This run uses the ASAP7 PDK with modified .lib files. The gates' delay, capacitance and power values were changed, so the results differ from those of the original ASAP7. The other PDK files (.lef, .gds, wire RC) are unchanged.

## src/rtl/regfile_dump_ctrl.sv

```systemverilog
// -----------------------------------------------------------------------------
// regfile_dump_ctrl
// Parametrised register file with one write port and two registered read
// ports (A for general use, B for the ALU), plus a dump engine that streams
// every register out in index order over a valid/ready handshake.
//
// Optional build macro: REGFILE_BYPASS_EN
//   defined   -> same-edge write data is forwarded to the read ports and to the
//                dump data register loaded in LOAD
//   undefined -> reads during a same-index write return the old value
// -----------------------------------------------------------------------------
module regfile_dump_ctrl #(
    parameter int WIDTH  = 8,
    parameter int DEPTH  = 16,
    parameter int ADDR_W = 4
) (
    input  logic              clk,
    input  logic              reset,
    input  logic              LoadReg,
    input  logic [ADDR_W-1:0] WrNumber,
    input  logic [WIDTH-1:0]  in,
    input  logic [ADDR_W-1:0] RdNumberA,
    input  logic [ADDR_W-1:0] RdNumberB,
    output logic [WIDTH-1:0]  out,
    output logic [WIDTH-1:0]  out_alu,
    input  logic              DumpReg,
    output logic              dump_valid,
    input  logic              dump_ready,
    output logic [ADDR_W-1:0] dump_index,
    output logic [WIDTH-1:0]  dump_data,
    output logic              dump_busy,
    output logic              dump_done
);

    typedef enum logic [1:0] {
        ST_IDLE   = 2'd0,
        ST_LOAD   = 2'd1,
        ST_STREAM = 2'd2,
        ST_DONE   = 2'd3
    } state_t;

    localparam logic [ADDR_W-1:0] LAST_IDX = ADDR_W'(DEPTH - 1);
    localparam logic [ADDR_W-1:0] ONE_IDX  = ADDR_W'(1);

    // Storage view: one element per implemented register.
    logic [WIDTH-1:0]  mem_s [DEPTH];

    // Read-mux results (combinational).
    logic [WIDTH-1:0]  rd_a_s;
    logic [WIDTH-1:0]  rd_b_s;
    logic [WIDTH-1:0]  rd_d_s;
    logic              wr_in_range_s;

    // FSM and dump datapath.
    state_t            state_r;
    state_t            state_next_s;
    logic [ADDR_W-1:0] dump_index_r;
    logic [ADDR_W-1:0] dump_index_next_s;
    logic [WIDTH-1:0]  dump_data_r;
    logic [WIDTH-1:0]  dump_data_next_s;
    logic              dump_valid_r;
    logic              dump_busy_r;
    logic              dump_done_r;

    // Read port registers.
    logic [WIDTH-1:0]  out_r;
    logic [WIDTH-1:0]  out_alu_r;

    // Out-of-range write indices have no register behind them and are dropped.
    assign wr_in_range_s = (32'(WrNumber) < 32'(DEPTH));

    // One register per index; each only responds to its own write index.
    genvar g;
    for (g = 0; g < DEPTH; g++) begin : g_reg
        localparam logic [ADDR_W-1:0] IDX = ADDR_W'(g);
        logic [WIDTH-1:0] q_r;

        // Register storage: cleared on reset, loaded on a matching write.
        always_ff @(posedge clk or posedge reset) begin
            if (reset) begin
                q_r <= '0;
            end else if (LoadReg && (WrNumber == IDX)) begin
                q_r <= in;
            end
        end

        assign mem_s[g] = q_r;
    end

    // Read muxes for port A, port B and the dump engine; unmatched indices read 0.
    always_comb begin
        rd_a_s = '0;
        rd_b_s = '0;
        rd_d_s = '0;
        for (int i = 0; i < DEPTH; i++) begin
            rd_a_s = rd_a_s | ((RdNumberA    == ADDR_W'(i)) ? mem_s[i] : '0);
            rd_b_s = rd_b_s | ((RdNumberB    == ADDR_W'(i)) ? mem_s[i] : '0);
            rd_d_s = rd_d_s | ((dump_index_r == ADDR_W'(i)) ? mem_s[i] : '0);
        end
`ifdef REGFILE_BYPASS_EN
        // Forward the value being written this edge so readers see new data.
        if (LoadReg && wr_in_range_s && (WrNumber == RdNumberA)) begin
            rd_a_s = in;
        end else begin
            rd_a_s = rd_a_s;
        end
        if (LoadReg && wr_in_range_s && (WrNumber == RdNumberB)) begin
            rd_b_s = in;
        end else begin
            rd_b_s = rd_b_s;
        end
        if (LoadReg && wr_in_range_s && (WrNumber == dump_index_r)) begin
            rd_d_s = in;
        end else begin
            rd_d_s = rd_d_s;
        end
`endif
    end

    // Read ports: one-cycle registered latency, independent of the dump engine.
    always_ff @(posedge clk or posedge reset) begin
        if (reset) begin
            out_r     <= '0;
            out_alu_r <= '0;
        end else begin
            out_r     <= rd_a_s;
            out_alu_r <= rd_b_s;
        end
    end

    // Dump FSM next-state and datapath: each beat costs a LOAD and a STREAM cycle.
    always_comb begin
        state_next_s      = state_r;
        dump_index_next_s = dump_index_r;
        dump_data_next_s  = dump_data_r;
        case (state_r)
            ST_IDLE: begin
                if (DumpReg) begin
                    dump_index_next_s = '0;
                    state_next_s      = ST_LOAD;
                end else begin
                    state_next_s      = ST_IDLE;
                end
            end
            ST_LOAD: begin
                dump_data_next_s = rd_d_s;
                state_next_s     = ST_STREAM;
            end
            ST_STREAM: begin
                if (dump_ready) begin
                    if (dump_index_r == LAST_IDX) begin
                        state_next_s = ST_DONE;
                    end else begin
                        dump_index_next_s = dump_index_r + ONE_IDX;
                        state_next_s      = ST_LOAD;
                    end
                end else begin
                    state_next_s = ST_STREAM;
                end
            end
            ST_DONE: begin
                state_next_s = ST_IDLE;
            end
            default: begin
                state_next_s = ST_IDLE;
            end
        endcase
    end

    // Dump FSM state and registered handshake outputs derived from the next state.
    always_ff @(posedge clk or posedge reset) begin
        if (reset) begin
            state_r      <= ST_IDLE;
            dump_index_r <= '0;
            dump_data_r  <= '0;
            dump_valid_r <= 1'b0;
            dump_busy_r  <= 1'b0;
            dump_done_r  <= 1'b0;
        end else begin
            state_r      <= state_next_s;
            dump_index_r <= dump_index_next_s;
            dump_data_r  <= dump_data_next_s;
            dump_valid_r <= (state_next_s == ST_STREAM);
            dump_busy_r  <= (state_next_s == ST_LOAD) || (state_next_s == ST_STREAM);
            dump_done_r  <= (state_next_s == ST_DONE);
        end
    end

    assign out        = out_r;
    assign out_alu    = out_alu_r;
    assign dump_valid = dump_valid_r;
    assign dump_index = dump_index_r;
    assign dump_data  = dump_data_r;
    assign dump_busy  = dump_busy_r;
    assign dump_done  = dump_done_r;

endmodule

```

## config.mk

```make
export PLATFORM = asap7
export DESIGN_NAME = regfile_dump_ctrl
export DESIGN_NICKNAME = d
export VERILOG_FILES = /design/src/rtl/regfile_dump_ctrl.sv
export SDC_FILE = /design/constraint.sdc
export NUM_CORES = 1
export LEC_CHECK = 0
export BC_NLDM_LIB_FILES = /design/modified/asap7sc7p5t_AO_RVT_FF_nldm_211120.lib /design/modified/asap7sc7p5t_INVBUF_RVT_FF_nldm_220122.lib /design/modified/asap7sc7p5t_OA_RVT_FF_nldm_211120.lib /design/modified/asap7sc7p5t_SIMPLE_RVT_FF_nldm_211120.lib /design/modified/asap7sc7p5t_SEQ_RVT_FF_nldm_220123.lib
export BUFFER_PORTS_ARGS = -buffer_cell BUFx2_ASAP7_75t_R
export CAP_MARGIN = 20
export CORE_ASPECT_RATIO = 0.75
export CORE_MARGIN = 1.5
export CORE_UTILIZATION = 62
export CORNER = BC
export DETAILED_ROUTE_END_ITERATION = 7
export PLACE_DENSITY = 0.82
export RECOVER_POWER = 50
export SLEW_MARGIN = 20
export SYNTH_ARGS = -nofsm -noshare
export SYNTH_HDL_FRONTEND = slang
export SYNTH_SLANG_ARGS = --single-unit
export TNS_END_PERCENT = 50
```

## constraint.sdc

```tcl
# times in ps, capacitances in fF
create_clock -name clk -period 300 [get_ports clk]
set_input_delay 15 -clock clk [delete_from_list [all_inputs] [get_ports clk]]
set_output_delay 15 -clock clk [all_outputs]
set_load 5 [all_outputs]
```

## asap7_excerpts/config.mk

```make
# Excerpt of asap7/config.mk
# A value set with ?= is a default, which the design's own settings replace.
export DONT_USE_CELLS          = *x1p*_ASAP7* *xp*_ASAP7*
export DONT_USE_CELLS          += SDF* ICG*
export MIN_ROUTING_LAYER       ?= M2
export MIN_CLK_ROUTING_LAYER   ?= M4
export MAX_ROUTING_LAYER       ?= M7
```

## asap7_excerpts/tech.lef

```lef
# Excerpt of asap7/lef/asap7_tech_1x_201209.lef
LAYER M2
  TYPE ROUTING ;
  DIRECTION HORIZONTAL ;
  WIDTH 0.018 ;
  PITCH 0.045 0.036 ;
END M2
LAYER M3
  TYPE ROUTING ;
  DIRECTION VERTICAL ;
  PITCH 0.036 ;
  WIDTH 0.018 ;
END M3
LAYER M4
  TYPE ROUTING ;
  DIRECTION HORIZONTAL ;
  PITCH 0.048 ;
  WIDTH 0.024 ;
END M4
LAYER M5
  TYPE ROUTING ;
  DIRECTION VERTICAL ;
  PITCH 0.048 ;
  WIDTH 0.024 ;
END M5
LAYER M6
  TYPE ROUTING ;
  DIRECTION HORIZONTAL ;
  PITCH 0.064 ;
  WIDTH 0.032 ;
END M6
LAYER M7
  TYPE ROUTING ;
  DIRECTION VERTICAL ;
  PITCH 0.064 ;
  WIDTH 0.032 ;
  TYPE ROUTING ;
  DIRECTION VERTICAL ;
END M7
# Excerpt of asap7/lef/asap7sc7p5t_28_R_1x_220121a.lef
SITE asap7sc7p5t
  CLASS CORE ;
  SIZE 0.054 BY 0.270 ;
END asap7sc7p5t
```

## asap7_excerpts/setRC.tcl

```tcl
# Excerpt of asap7/setRC.tcl
# kohm/um and fF/um, for estimates until the routed wires are extracted.
set_layer_rc -layer M2 -resistance 4.62311E-02 -capacitance 1.84542E-01
set_layer_rc -layer M3 -resistance 3.63251E-02 -capacitance 1.53955E-01
set_layer_rc -layer M4 -resistance 2.03083E-02 -capacitance 1.89434E-01
set_layer_rc -layer M5 -resistance 1.93005E-02 -capacitance 1.71593E-01
set_layer_rc -layer M6 -resistance 1.18619E-02 -capacitance 1.76146E-01
set_layer_rc -layer M7 -resistance 1.25311E-02 -capacitance 1.47030E-01
set_wire_rc -signal -resistance 3.23151E-02 -capacitance 1.73323E-01
set_wire_rc -clock -resistance 5.13971E-02 -capacitance 1.44549E-01
```

## asap7_excerpts/modified/cells.lib

```liberty
/* Modified .lib (not the original ASAP7 values) */
/* Excerpt of the modified library that the flow read. Cells: for some kinds of gate, the type with
   the most instances after synthesis (run 1). Some cells of the worst setup path after layout (run
   1) are included. Delay tables are given for some arcs of that path, cut to the rows and columns
   near its slews and loads. Where several tables fit an arc's edges, the slowest sets its delay;
   tables that set no delay on this path are left out. The other tables are samples, cut to their
   first index points. All files have the units and conditions of the first. Other cells, attributes
   and tables are omitted. */
/* /design/modified/asap7sc7p5t_AO_RVT_FF_nldm_211120.lib (modified) */
library (asap7sc7p5t_AO_RVT_FF_nldm_211120) {
  delay_model : table_lookup;
  capacitive_load_unit (1,ff);
  leakage_power_unit : "1pW";
  time_unit : "1ps";
  voltage_unit : "1V";
  input_threshold_pct_fall : 50;
  input_threshold_pct_rise : 50;
  nom_voltage : 0.77;
  output_threshold_pct_fall : 50;
  output_threshold_pct_rise : 50;
  slew_lower_threshold_pct_fall : 10;
  slew_lower_threshold_pct_rise : 10;
  slew_upper_threshold_pct_fall : 90;
  slew_upper_threshold_pct_rise : 90;
  lu_table_template (delay_template_7x7_x1) {
    variable_1 : input_net_transition;
    variable_2 : total_output_net_capacitance;
  }
  cell (AO21x1_ASAP7_75t_R) {
    area : 0.08748;
    leakage_power () {
      value : 36.0866;
    }
    pin (Y) {
      direction : output;
      function : "(A1 * A2) + (B)";
    }
    pin (A1) {
      direction : input;
      capacitance : 0.663409;
    }
    pin (A2) {
      direction : input;
      capacitance : 0.678565;
    }
    pin (B) {
      direction : input;
      capacitance : 0.678875;
    }
  }
  cell (AOI21x1_ASAP7_75t_R) {
    area : 0.11664;
    pin (Y) {
      direction : output;
      function : "(!A1 * !B) + (!A2 * !B)";
      timing () {
        related_pin : "A1";
        timing_sense : negative_unate;
        timing_type : combinational;
        cell_rise (delay_template_7x7_x1) {
          index_1 ("10, 20");
          index_2 ("0.36, 0.72");
          values ( \
            "7.66827, 8.94696", \
            "9.09613, 10.5685" \
          );
        }
      }
    }
    pin (A1) {
      direction : input;
      capacitance : 1.32658;
    }
    pin (A2) {
      direction : input;
      capacitance : 1.16605;
    }
    pin (B) {
      direction : input;
      capacitance : 1.32853;
    }
  }
}
/* /design/modified/asap7sc7p5t_INVBUF_RVT_FF_nldm_220122.lib (modified) */
library (asap7sc7p5t_INVBUF_RVT_FF_nldm_211120) {
  lu_table_template (delay_template_7x7_x1) {
    variable_1 : input_net_transition;
    variable_2 : total_output_net_capacitance;
  }
  cell (BUFx2_ASAP7_75t_R) {
    area : 0.0729;
    leakage_power () {
      value : 43.4893;
    }
    pin (Y) {
      direction : output;
      function : "A";
      timing () {
        related_pin : "A";
        timing_sense : positive_unate;
        timing_type : combinational;
        cell_rise (delay_template_7x7_x1) {
          index_1 ("5, 10");
          index_2 ("1.44, 2.88");
          values ( \
            "10.7797, 12.7225", \
            "12.075, 14.0128" \
          );
        }
      }
    }
    pin (A) {
      direction : input;
      capacitance : 0.646287;
    }
  }
  cell (INVx1_ASAP7_75t_R) {
    area : 0.04374;
    leakage_power () {
      value : 18.5912;
    }
    pin (Y) {
      direction : output;
      function : "!A";
      timing () {
        related_pin : "A";
        timing_sense : negative_unate;
        timing_type : combinational;
        cell_rise (delay_template_7x7_x1) {
          index_1 ("20, 40, 80");
          index_2 ("2.88, 5.76, 11.52");
          values ( \
            "14.1454, 20.8366, 34.0663", \
            "18.8678, 26.9356, 40.375", \
            "25.3977, 36.2589, 52.5303" \
          );
        }
      }
    }
    pin (A) {
      direction : input;
      capacitance : 0.594833;
    }
  }
}
/* /design/modified/asap7sc7p5t_OA_RVT_FF_nldm_211120.lib (modified) */
library (asap7sc7p5t_OA_RVT_FF_nldm_211120) {
  lu_table_template (delay_template_7x7_x1) {
    variable_1 : input_net_transition;
    variable_2 : total_output_net_capacitance;
  }
  power_lut_template (power_template_7x7_x1) {
    variable_1 : input_transition_time;
    variable_2 : total_output_net_capacitance;
  }
  cell (OA211x2_ASAP7_75t_R) {
    area : 0.11664;
    pin (Y) {
      direction : output;
      function : "(A1 * B * C) + (A2 * B * C)";
      timing () {
        related_pin : "B";
        timing_sense : positive_unate;
        timing_type : combinational;
        when : "(A1 * A2 * C)";
        cell_fall (delay_template_7x7_x1) {
          index_1 ("10, 20");
          index_2 ("1.44, 2.88");
          values ( \
            "28.2407, 31.2313", \
            "31.4935, 34.4884" \
          );
        }
      }
    }
    pin (A1) {
      direction : input;
      capacitance : 0.524931;
    }
    pin (A2) {
      direction : input;
      capacitance : 0.553306;
    }
    pin (B) {
      direction : input;
      capacitance : 0.423906;
    }
    pin (C) {
      direction : input;
      capacitance : 0.433843;
    }
  }
  cell (OA21x2_ASAP7_75t_R) {
    area : 0.10206;
    leakage_power () {
      value : 71.0358;
    }
    pin (Y) {
      direction : output;
      function : "(A1 * B) + (A2 * B)";
      internal_power () {
        related_pin : "B";
        when : "(!A1 * A2)";
        rise_power (power_template_7x7_x1) {
          index_1 ("5, 10, 20");
          index_2 ("1.44, 2.88, 5.76");
          values ( \
            "0.364815, 0.381698, 0.400511", \
            "0.354902, 0.370664, 0.390477", \
            "0.346911, 0.35819, 0.365138" \
          );
        }
      }
    }
    pin (A1) {
      direction : input;
      capacitance : 0.599806;
    }
    pin (A2) {
      direction : input;
      capacitance : 0.629035;
    }
    pin (B) {
      direction : input;
      capacitance : 0.617231;
    }
  }
}
/* /design/modified/asap7sc7p5t_SIMPLE_RVT_FF_nldm_211120.lib (modified) */
library (asap7sc7p5t_SIMPLE_RVT_FF_nldm_250407) {
  lu_table_template (delay_template_7x7) {
    variable_1 : input_net_transition;
    variable_2 : total_output_net_capacitance;
  }
  power_lut_template (power_template_7x7) {
    variable_1 : input_transition_time;
    variable_2 : total_output_net_capacitance;
  }
  cell (AND2x2_ASAP7_75t_R) {
    area : 0.08748;
    cell_leakage_power : 52.092;
    leakage_power () {
      value : 52.092;
    }
    pin (Y) {
      direction : output;
      function : "(A * B)";
      timing () {
        related_pin : "A";
        timing_sense : positive_unate;
        timing_type : combinational;
        cell_rise (delay_template_7x7) {
          index_1 ("5, 10, 20");
          index_2 ("1.44, 2.88");
          values ( \
            "12.021, 14.0794", \
            "12.8234, 14.8798", \
            "14.2554, 16.3227" \
          );
        }
      }
    }
    pin (A) {
      direction : input;
      capacitance : 0.554216;
    }
    pin (B) {
      direction : input;
      capacitance : 0.565471;
    }
  }
  cell (NAND2x1_ASAP7_75t_R) {
    area : 0.08748;
    cell_leakage_power : 56.9578;
    leakage_power () {
      value : 56.9578;
    }
    pin (Y) {
      direction : output;
      function : "(!A) + (!B)";
      timing () {
        related_pin : "B";
        timing_sense : negative_unate;
        timing_type : combinational;
        cell_fall (delay_template_7x7) {
          index_1 ("40, 80");
          index_2 ("5.76, 11.52, 23.04");
          values ( \
            "36.0234, 53.6706, 86.6163", \
            "45.7785, 68.7663, 104.301" \
          );
        }
      }
      internal_power () {
        related_pin : "B";
        rise_power (power_template_7x7) {
          index_1 ("5, 10");
          index_2 ("0.72, 1.44, 2.88");
          values ( \
            "0.380718, 0.416248, 0.448757", \
            "0.347238, 0.378063, 0.413918" \
          );
        }
      }
    }
    pin (A) {
      direction : input;
      capacitance : 0.938713;
    }
    pin (B) {
      direction : input;
      capacitance : 0.940078;
    }
  }
  cell (NOR2x1_ASAP7_75t_R) {
    area : 0.08748;
    cell_leakage_power : 38.992;
    leakage_power () {
      value : 38.992;
    }
    pin (Y) {
      direction : output;
      function : "(!A * !B)";
      timing () {
        related_pin : "A";
        timing_sense : negative_unate;
        timing_type : combinational;
        cell_rise (delay_template_7x7) {
          index_1 ("5, 10");
          index_2 ("0.72, 1.44, 2.88");
          values ( \
            "6.10934, 7.81028, 11.1371", \
            "7.20671, 8.96194, 12.3054" \
          );
        }
      }
    }
    pin (A) {
      direction : input;
      capacitance : 0.980496;
    }
    pin (B) {
      direction : input;
      capacitance : 0.993771;
    }
  }
  cell (OR3x1_ASAP7_75t_R) {
    area : 0.08748;
    cell_leakage_power : 38.5876;
    leakage_power () {
      value : 38.5876;
    }
    pin (Y) {
      direction : output;
      function : "(A) + (B) + (C)";
      timing () {
        related_pin : "A";
        timing_sense : positive_unate;
        timing_type : combinational;
        cell_rise (delay_template_7x7) {
          index_1 ("5, 10");
          index_2 ("0.72, 1.44, 2.88");
          values ( \
            "11.2836, 13.6347, 18.0414", \
            "12.8732, 15.2272, 19.6423" \
          );
        }
      }
    }
    pin (A) {
      direction : input;
      capacitance : 0.588326;
    }
    pin (B) {
      direction : input;
      capacitance : 0.551868;
    }
    pin (C) {
      direction : input;
      capacitance : 0.581641;
    }
  }
  cell (TIEHIx1_ASAP7_75t_R) {
    area : 0.04374;
    cell_leakage_power : 0.406478;
    leakage_power () {
      value : 0.406478;
    }
    pin (H) {
      direction : output;
      function : "1";
    }
  }
}
/* /design/modified/asap7sc7p5t_SEQ_RVT_FF_nldm_220123.lib (modified) */
library (asap7sc7p5t_SEQ_RVT_FF_nldm_220123) {
  lu_table_template (delay_template_7x7) {
    variable_1 : input_net_transition;
    variable_2 : total_output_net_capacitance;
  }
  power_lut_template (passive_power_template_7x1) {
    variable_1 : input_transition_time;
  }
  cell (DFFASRHQNx1_ASAP7_75t_R) {
    area : 0.37908;
    leakage_power () {
      value : 152.537;
    }
    pin (QN) {
      direction : output;
      function : "IQN";
      timing () {
        related_pin : "CLK";
        timing_sense : non_unate;
        timing_type : rising_edge;
        cell_fall (delay_template_7x7) {
          index_1 ("5, 10");
          index_2 ("2.88, 5.76");
          values ( \
            "67.3295, 81.2015", \
            "69.5441, 83.4119" \
          );
        }
      }
    }
    pin (CLK) {
      direction : input;
      capacitance : 0.427679;
      internal_power () {
        when : "(!D * !RESETN * !SETN * !QN)";
        rise_power (passive_power_template_7x1) {
          index_1 ("5, 10");
          values ( \
            "0.3345, 0.32966" \
          );
        }
      }
    }
    pin (D) {
      direction : input;
      capacitance : 0.529915;
    }
    pin (RESETN) {
      direction : input;
      capacitance : 0.682473;
    }
    pin (SETN) {
      direction : input;
      capacitance : 0.989791;
    }
    ff (IQN,IQNN) {
      clear : "!SETN";
      clocked_on : "CLK";
      next_state : "!D";
      preset : "!RESETN";
    }
  }
}
```

Results with the modified .lib:
**Cells and area after synthesis (run 1), for the excerpt's cell types**

Instances and area:

| library cell | number | area of all instances (um^2) |
|---|---|---|
| NAND2x1 | 192 | 16.796 |
| DFFASRHQNx1 | 161 | 61.032 |
| OA21x2 | 139 | 14.186 |
| OR3x1 | 120 | 10.498 |
| BUFx2 | 88 | 6.415 |
| AO21x1 | 78 | 6.823 |
| AND2x2 | 50 | 4.374 |
| INVx1 | 48 | 2.100 |
| OA211x2 | 22 | 2.566 |
| AOI21x1 | 12 | 1.400 |
| NOR2x1 | 4 | 0.350 |
| TIEHIx1 | 1 | 0.044 |
| other types (22) | 255 | 31.668 |
| all cells | 1170 | 158.251 |

**Worst setup path after layout (run 1), arc by arc**

Extracted parasitics: loads include the wires, and delays are computed at the effective capacitance, not at the whole load.

- Kind: register to register
- Clock arrival at the launching flip-flop: 56.0 ps

Arcs:

| library cell | arc | edges | wire delay to the input (ps) | input slew (ps) | output load (fF) | cell delay (ps) |
|---|---|---|---|---|---|---|
| DFFASRHQNx1 | CLK -> QN | rise -> fall | 0.0 | 9.6 | 4.22 | 75.6 |
| INVx1 | A -> Y | fall -> rise | 0.2 | 50.2 | 10.88 | 40.7 |
| NAND2x1 | B -> Y | rise -> fall | 2.0 | 67.0 | 7.54 | 48.8 |
| OA33x2 | A2 -> Y | fall -> fall | 0.7 | 70.8 | 0.68 | 42.8 |
| OA211x2 | B -> Y | fall -> fall | 0.1 | 12.2 | 1.63 | 29.3 |
| AOI21x1 | A1 -> Y | fall -> rise | 0.2 | 12.1 | 0.60 | 8.8 |

- Data arrival time: 305.3 ps
- Required time: 335.5 ps
- Path slack: 30.3 ps

Results with the modified .lib:
==> results of run 1 <==
critical path: stages, from the launching register on:
cell,delay [ps]
DFFASRHQNx1,76
INVx1,41
NAND2x1,49
OA33x2,43
OA211x2,29
AOI21x1,9
cell type report:
class | count | area [µm²]
Clock inverter | 10 | 0.787
Multi-Input combinational cell | 861 | 87.7
Timing Repair Buffer | 119 | 9.16
Sequential cell | 161 | 61.0
Fill cell | 1324 | 73.1
Inverter | 51 | 2.27
Tie cell | 161 | 7.04
Tap cell | 100 | 2.92
Clock buffer | 22 | 4.59
path summary, 6_finish.rpt:
kind / startpoint / end / cells past startpoint
hold / removal: in[4] / g_reg[5].q_r[4]$_DFFE_PP0P_ / 4
setup / recovery: dump_index[2]$_DFFE_PP0P_ / dump_data[5]$_DFFE_PP0P_ / 5
setup reg to reg: dump_index[2]$_DFFE_PP0P_ / dump_data[5]$_DFFE_PP0P_ / 5
max in group asynchronous: reset / dump_data[6]$_DFFE_PP0P_ / 7
min in group asynchronous: reset / g_reg[3].q_r[3]$_DFFE_PP0P_ / 6
hold reg to reg: dump_data[2]$_DFFE_PP0P_ / dump_data[2]$_DFFE_PP0P_ / 1
state kept, by name, summed over array words and instances (netlist names):
signal	flops
g.q_r	128
out_alu	8
dump_valid	1
dump_index	4
dump_busy	1
dump_done	1
dump_data	8
out	8
state_r	2
power by group through the flow:
stage	Combinational (mW)	Sequential, mW	Clock (mW)
after floorplan	1.41	1.20	0
after global placement	1.59	1.28	0
after detailed placement	1.60	1.28	0
after CTS	1.63	1.27	1.02
after global routing	1.69	1.28	1.04
final	1.66	1.28	1.02
cell families after synthesis:
logic type / Yosys count / synth area share [%]
other: 1 / 0.0276
DFF: 161 / 38.6
AOI/OAI and AO/OA: 369 / 26.8
and+or+nand+nor: 492 / 28.6
buffers and inverters: 147 / 6.01
through the flow:
stage	cell area [µm²]	util, %	hold WS [ps]
detailed placement	168	67.4	24.2
finish	175	70.6	-0.115
global placement	168	67.4	23.8
global route	175	70.6	0.765
floorplan	165	-	6.18
CTS	176	70.6	0.316
repair_timing:
| item | in CTS | in global routing |
|---|---|---|
| endpoints found under the hold margin | 216 | 1 |
| hold buffers | 35 | 1 |
| gates resized for setup | 0 | 0 |
layer usage:
layer	part of all wire (%)	up-vias	global-route usage, %
M7	0	-	0
M6	0.61	0	0
M5	4.1	25	4.00
M4	23	273	9.08
M3	44	1970	30.1
M2	28	7249	38.5
M1	-	4499	-
placed cells by master, fill, tap and decap left out, drive strengths merged, types with 8 or more instances in the layout:
cell type / synthesis / routed
AND2: 50 / 50
AND3: 12 / 12
AND4: 13 / 13
AO21: 78 / 78
AOI21: 12 / 12
AOI22: 8 / 8
BUF: 96 / 141
DFFASRHQN: 161 / 161
INV: 51 / 61
NAND2: 193 / 193
NAND3: 10 / 10
OA21: 139 / 139
OA211: 22 / 22
OA22: 52 / 52
OA33: 28 / 28
OAI22: 12 / 12
OR2: 27 / 27
OR3: 120 / 120
OR4: 49 / 49
TIEHI: 1 / 161
==> impl_results.md, run 1 <==
- Top cells by area in the synthesized netlist: DFFASRHQNx1, NAND2x1, OA21x2, OR3x1, OA22x2
- Total gr overflow: 0
- Crit Path Class: reg -> reg
- CTS clk-pin slew, worst paths: 10 ps
- Vias: 14.0k
- Area delta synth->final: 10.9%
- I/O pin total: 56
- Area leader, netlist: DFFASRHQNx1
- Slew Limit Fails: 0
- Critical Path RT: 336 ps
- Syn_area_per_cell: 0.135 µm²
- Sequential share of power: between 30% and 40%
- CTS tree: built
- Tcrit/Tclk final: 89.9%
- Port buffer count: 55
- Ys async rst share: 100%
- Relative slew slack: 3.69%
- Failing checks: hold timing, capacitance limit
- Row count: 50
- Routed M3 length: 2.22 mm
- CTS root buffer: BUFx4
- Final Hold Vio Count: 1
- Placed cells: 1417
- Arrival @ worst endpoint: between 300 and 400 ps
- Max Clock Freq: 3.71 GHz
- Via density: 9.44
- Sequential area share after synthesis: around 39%
- Routed M2 length: 1.44 mm
- Final hold slack: -0.115 ps
- VDD IR max: roughly 11000 µV
- Combinational fraction of design power: 41.9%
- Synth Instances: roughly 1.2k
- First-pass GRT wire length: 7.25 mm
- Most common flop cell mapped by yosys: DFFASRHQNx1
- Clk network pwr share: 25.8%
- Max-cap violations: 1
- Post-route ant nets: 0
- Number of global-route vias before repair: 11.7k
- Routed length on M4: about 1.2 mm
- Die H: 16.8 µm
- P_sw: between 1 and 1.5 mW
- TNS Setup: 0 ps
- Ys Warns: 1
- Status: finished with violations
- Layout net count: 1397
- Setup violators final: 0
- Clk sinks: 161
- Total inserted antenna cells: 0
- Post-synth top area share: 38.6%
- P_int: around 2.7 mW
- Crit path setup slack, layout: slightly above 30 ps
- Minimum clock period: about 270 ps
- Power Density: between 20000 and 25000 mW/mm²
- Proportion of layout cells with a drive suffix above 1: 34.7%
- 1st-iter DRT viols: around 700
- GPL Wtd Cong: 0.739
- Leakage power: 61.7 nW
- Power Total: 3.97 mW
- Startpoint Class: flop
- Global-route usage over all layers: roughly 17%
- Worst-path fanout max: 13
- Wire length per cell: 3.41 µm
- RSZ-0062 raised after global routing: false
- Post-CTS Repair Setup Buffers: 0
- R2r setup slk: 30 ps
- H-tree levels: 4
- Synthesized area: 158 µm²
- Pre-CTS setup slack: 40.2 ps
- DRT Pass-1 Iters: 4
- Hold Crit Class: in -> reg
- Final WL: 5.06 mm
- Post-route insts no fill: around 1.5k
- Post-DP HPWL: roughly 3.5 mm
- CTS Buf Count: 17
- Yosys reg bits: 161
- Top cells by count, synth: NAND2x1, DFFASRHQNx1, OA21x2
- Switching Share: about a third
- Critical path endpoint category: flop
- Post-synthesis cell type count: 34
- Die area: around 360 µm²
- Starting Density: 63.7%
- Final setup skew: 4.62 ps
- Count leader, synth: NAND2x1
- Max clock buf depth: 2
- Later-pin clock latency in the skew report: just under 60 ps
- Core area: 249 µm²
- Post-route DRC: 0
- Die W: between 20 and 25 µm
- Worst-Margin Slew: 308 ps
- Largest net degree at the start of global routing: 55
(Power assumes the default switching activity.)
==> inputs of run 2 (changes only) <==
Settings changed: CORE_ASPECT_RATIO 0.75 to default.
Results with the modified .lib:
==> run 2 against run 1 <==
Net effect:
- the run now ends clean
- combinational power about the same
- clock skew increased by 1.4 ps
- wire length is essentially flat
- final cell count rose by 1.2%
- first-iteration DRC count increased by 2.8%
- non-clock buffer count rose by 3
- utilization increased by 0.17 points
- largest power group unchanged
==> impl_results.md, run 2 (synthesis gave the netlist of run 1 again) <==
- Reg2reg path depth: 7
- CTS clk-pin slew, worst paths: 13 ps
- Die H: 19.0 µm
- First-pass GRT wire length: 7.23 mm
- DRT Pass-1 Iters: 5
- Number of global-route vias before repair: 11.8k
- H-tree levels: 4
- Final WL: 5.06 mm
- Via density: between 9 and 10
- Hold Buf Count CTS: 35
- Post-CTS Resized: 0
- Clk sinks: 161
- Fillers: 1323
- Total gr overflow: 0
- CTS Buf Count: 17
- Later-pin clock latency in the skew report: 57 ps
- 1st-iter DRT viols: 705
- Critical path cell sequence: BUFx6f, INVx1, BUFx3, NAND2x1, OA33x2, OA211x2, AOI21x1
- P_sw: 1.27 mW
- Final Hold Vio Count: 0
- Leakage power: 61.9 nW
- Post-route ant nets: 0
- Startpoint Class: flop
- GPL Wtd Cong: 0.707
- Max clock buf depth: 2
- Tcrit/Tclk final: 86.2%
- Final hold slack: 0.516 ps
- Hold Crit Class: in -> reg
- Global-route usage over all layers: 16.2%
- Max-cap violations: 0
- TNS Setup: 0 ps
- I/O pin total: 56
- Worst path slowest cell: DFFASRHQNx1
- R2r setup slk: 41 ps
- Vias: 14.1k
- Starting Density: around 63%
- Port buffer count: 55
- Status: completed
- Critical Path RT: 333 ps
- Row count: 58
- Placed cells: 1435
- Pre-CTS setup slack: 50.5 ps
- Post-DP HPWL: 3.49 mm
- Relative slew slack: 40.0%
- Wire length per cell: 3.37 µm
- Switching Share: between 30% and 40%
- Slew Limit Fails: 0
- Arrival @ worst endpoint: 292 ps
- Hold worst-path end: g_reg[1].q_r[7]$_DFFE_PP0P_
- RSZ-0062 raised after global routing: false
- Max Clock Freq: approximately 3.9 GHz
- Core area: 249 µm²
- Post-route insts no fill: ~1.5k
- Worst R2R Start: dump_index[0]$_DFFE_PP0P_
- Total inserted antenna cells: 0
- Worst-Margin Slew: 192 ps
- CP max stage delay: 67 ps
- P_int: 2.76 mW
- Post-CTS Repair Setup Buffers: 0
- Largest net degree at the start of global routing: 62
- Minimum clock period: roughly 260 ps
- Commonest non-fill, non-tap cell in the layout: NAND2x1
- Area delta synth->final: 11.5%
- Power Density: between 20000 and 25000 mW/mm²
- Die W: 19.0 µm
- Worst-path fanout max: 32
- Layout net count: 1400
- Reg2reg end: dump_data[5]$_DFFE_PP0P_
- Crit path setup slack, layout: roughly 41 ps
- Critical path's top delay family: compound AO/OA/AOI/OAI gates
- Critical path buffers and inverters: 3
- CTS tree: built
- Final setup skew: between 6 and 7 ps
- Hold path depth: 4
- Sequential share of power: 31.7%
- Commonest non-fill, non-tap cells in the layout: NAND2x1, DFFASRHQNx1, TIEHIx1
- Clk network pwr share: 27.0%
- Die area: between 300 and 400 µm²
- Max reg flops: 128
- Combinational fraction of design power: 41.3%
- VDD IR max: 11100 µV
- Critical path endpoint category: flop
- Setup violators final: 0
- Proportion of layout cells with a drive suffix above 1: between 30% and 40%
- Largest reg by FF count: g.q_r
- Hold path startpoint: in[7]
- CTS root buffer: BUFx4
- Post-route DRC: 0
- Crit Path Class: reg -> reg
run 2: cell count changes in the layout (fill, tap and decap cells not counted), sizes merged:
cell  change
INV       -2
BUF       +4
run 2: area by class of cell:
class | count | area [µm²] | share of cell area (%)
inverter | 51 | 2.27 | 1.29
timing repair buffer | 122 | 9.45 | 5.35
tap | 116 | 3.38 | 1.92
multi-input combinational | 861 | 87.7 | 49.7
clock buffer | 23 | 5.03 | 2.85
tie | 161 | 7.04 | 3.99
clock inverter | 8 | 0.627 | 0.355
sequential | 161 | 61.0 | 34.6
run 2: per-layer routing:
layer  global-route usage, %  part of all wire, %  vias to the layer above  wire (µm)
M2                      35.8                   27                     7227       1360
M7                         0                    0                        -          0
M6                    0.0506                 0.55                        0         28
M4                      7.02                   21                      333       1040
M1                         -                    -                     4504          -
M5                      4.82                  5.2                       46        261
M3                      32.2                   47                     1983       2370
run 2: stage by stage:
step | area (µm²) | utilization, % | total power, mW
2_1_floorplan | 165 | - | 2.61
3_3_place_gp | 168 | 67.4 | 2.86
3_5_place_dp | 168 | 67.5 | 2.88
4_1_cts | 177 | 70.8 | 3.97
5_1_grt | 177 | 70.8 | 4.07
6_report | 177 | 70.8 | 4.02
run 2: worst max-delay path by stage:
stage | from | end | slack, ps | cells past startpoint
6_report | dump_index[0]$_DFFE_PP0P_ | dump_data[5]$_DFFE_PP0P_ | 41 | 7
5_1_grt | dump_index[0]$_DFFE_PP0P_ | dump_data[5]$_DFFE_PP0P_ | 39 | 7
4_1_cts | dump_index[0]$_DFFE_PP0P_ | dump_data[5]$_DFFE_PP0P_ | 46 | 7
3_5_place_dp | dump_index[0]$_DFFE_PP0P_ | dump_data[5]$_DFFE_PP0P_ | 51 | 7
3_3_place_gp | dump_index[0]$_DFFE_PP0P_ | dump_data[5]$_DFFE_PP0P_ | 53 | 7
2_1_floorplan | reset | dump_busy$_DFF_PP0_ | 76 | 1
run 2: worst reg2reg max path: stages, from the launching register on:
cell and delay [ps]:
DFFASRHQNx1 67, BUFx6f 21, INVx1 11, BUFx3 25, NAND2x1 39, OA33x2 34
OA211x2 30, AOI21x1 9
run 2: power by group through the flow:
| stage | sequential, mW | combinational, mW | clock, mW |
|---|---|---|---|
| 2_1_floorplan | 1.20 | 1.41 | 0 |
| 4_1_cts | 1.26 | 1.63 | 1.08 |
| 3_5_place_dp | 1.27 | 1.61 | 0 |
| 3_3_place_gp | 1.28 | 1.59 | 0 |
| 6_report | 1.28 | 1.66 | 1.09 |
| 5_1_grt | 1.27 | 1.69 | 1.11 |
==> inputs of run 3 (changes only) <==
Settings changed: CORE_ASPECT_RATIO from default to 1.5, CORE_UTILIZATION 62 to 64, CTS_BUF_LIST from default to BUFx8_ASAP7_75t_R, PLACE_DENSITY 0.82 to 0.85.
Results with the modified .lib:
==> run 3 against run 2 <==
Net effect:
- sequential power about the same
- final cell count up 0.47%
- cell area down 1.0%
- first-iteration DRC count down 6.4%
- global-route usage up 0.70 points
- sequential share of layout area up 0.35 points
- power down 6.9%
- die area down 2.1%
- utilization up 1.5 points
- combinational power about the same
- setup slack worse by 6.7 ps
==> impl_results.md, run 3 (synthesis gave the netlist of run 1 again) <==
- CP max stage delay: 62 ps
- Area delta synth->final: 10.4%
- Commonest non-fill, non-tap cell in the layout: NAND2x1
- H-tree levels: 4
- Vias: between 10k and 15k
- First-pass GRT wire length: 7.18 mm
- 1st-iter DRT viols: 660
- Worst path slowest cell: DFFASRHQNx1
- Crit Path Class: reg -> reg
- Via density: about 9.2
- Post-route DRC: 0
- Max clock buf depth: 2
- CTS clk-pin slew, worst paths: 12 ps
- Startpoint Class: flop
- Final setup skew: approximately 4.4 ps
- CTS root buffer: BUFx8
- Max reg flops: 128
- Worst-path fanout max: 39
- VDD IR max: 7090 µV
- Layout net count: 1382
- Row count: 70
- Post-DP HPWL: 3.64 mm
- Die W: about 16 µm
- Routed length on M4: around 910 µm
- Critical path buffers and inverters: 2
- CTS Buf Count: 17
- Critical path endpoint category: flop
- Routed M2 length: around 1.3 mm
- Slew Limit Fails: 0
- Global-route usage over all layers: 16.9%
- Worst-Margin Slew: 192 ps
- Max Clock Freq: around 3.8 GHz
- Arrival @ worst endpoint: 289 ps
- Starting Density: about 65%
- Post-route ant nets: 0
- Fillers: 1291
- Max-cap violations: 0
- GPL Wtd Cong: 0.734
- Critical Path RT: 323 ps
- Status: completed
- Largest reg by FF count: g.q_r
- Crit path setup slack, layout: 34.7 ps
- CTS tree: built
- Hold Crit Class: in -> reg
- Power Density: around 21000 mW/mm²
- Critical path's top delay family: compound AO/OA/AOI/OAI gates
- Die H: 22.3 µm
- Tcrit/Tclk final: 88.4%
- Leakage power: a little over 60 nW
- Final Hold Vio Count: 0
- Commonest non-fill, non-tap cells in the layout: NAND2x1, DFFASRHQNx1, TIEHIx1
- Port buffer count: 55
- TNS Setup: 0 ps
- Core area: approximately 240 µm²
- Largest net degree at the start of global routing: 83
- Total inserted antenna cells: 0
- Relative slew slack: between 40% and 50%
- Later-pin clock latency in the skew report: 44 ps
- Critical path cell sequence: BUFx6f, INVx1, NAND2x1, OA33x2, OA211x2, AOI21x1
- Setup violators final: 0
- Number of global-route vias before repair: 11.4k
- Total gr overflow: 0
- Final WL: 5.10 mm
- Minimum clock period: 265 ps
- Routed M3 length: 2.50 mm
- Pre-CTS setup slack: 51.1 ps
- DRT Pass-1 Iters: 4
- Proportion of layout cells with a drive suffix above 1: between 30% and 40%
- RSZ-0062 raised after global routing: false
- I/O pin total: between 50 and 60
- Wire length per cell: 3.38 µm
- Final hold slack: 1.96 ps
- Clk sinks: 161
- Die area: 353 µm²
run 3: cell type report:
type / instances / area [µm²] / area share (%)
multi-input combinational: 861 / 87.7 / 50.2
sequential: 161 / 61.0 / 34.9
timing repair buffer: 104 / 8.06 / 4.61
tie: 161 / 7.04 / 4.03
tap: 140 / 4.08 / 2.34
clock buffer: 19 / 3.32 / 1.90
inverter: 51 / 2.27 / 1.30
clock inverter: 13 / 1.22 / 0.701
run 3: power by group:
part / internal [mW] / switching [mW] / leakage [nW]
clock network: 0.492 / 0.307 / 1.99
logic: 0.962 / 0.680 / 42.7
registers: 1.01 / 0.294 / 16.0
run 3: stage by stage:
stage,std cells,power [mW],area (µm²),utilization [%]
final,1510,3.75,175,72.2
after global routing,1510,3.79,175,72.2
after CTS,1507,3.69,175,72.2
after detailed placement,1457,2.89,169,69.8
after global placement,1457,2.88,169,69.8
after floorplan,1330,2.61,165,-
run 3: path summary, 6_finish.rpt:
check | from | end | slack, ps | cells after the start
max | dump_index[2]$_DFFE_PP0P_ | dump_data[5]$_DFFE_PP0P_ | 35 | 6
min | in[6] | g_reg[9].q_r[6]$_DFFE_PP0P_ | 2 | 3
max reg2reg | dump_index[2]$_DFFE_PP0P_ | dump_data[5]$_DFFE_PP0P_ | 35 | 6
min reg2reg | dump_data[2]$_DFFE_PP0P_ | dump_data[2]$_DFFE_PP0P_ | 54 | 1
max in group asynchronous | reset | g_reg[13].q_r[2]$_DFFE_PP0P_ | 119 | 8
min in group asynchronous | reset | g_reg[4].q_r[5]$_DFFE_PP0P_ | 31 | 6
run 3: tightest hold or removal path: cells and delay by family:
kind                   cells  cell delay, ps
AO/OA/AOI/OAI              1              20
buffers and inverters      2              28
run 3: what timing repair did:
item                                   CTS  global route
hold buffers                            18             2
setup buffers                            0             0
endpoints found under the hold margin  191            30
gates resized for setup                  0             0
run 3: metal layers:
metal  share of wire (%)  track usage (%)  vias to the layer above
M3                    49             34.4                     1937
M1                     -                -                     4469
M6                  0.59           0.0180                        8
M7                  0.37            0.536                        -
M5                   6.6             6.62                       37
M4                    18             6.22                      337
M2                    26             35.5                     7176
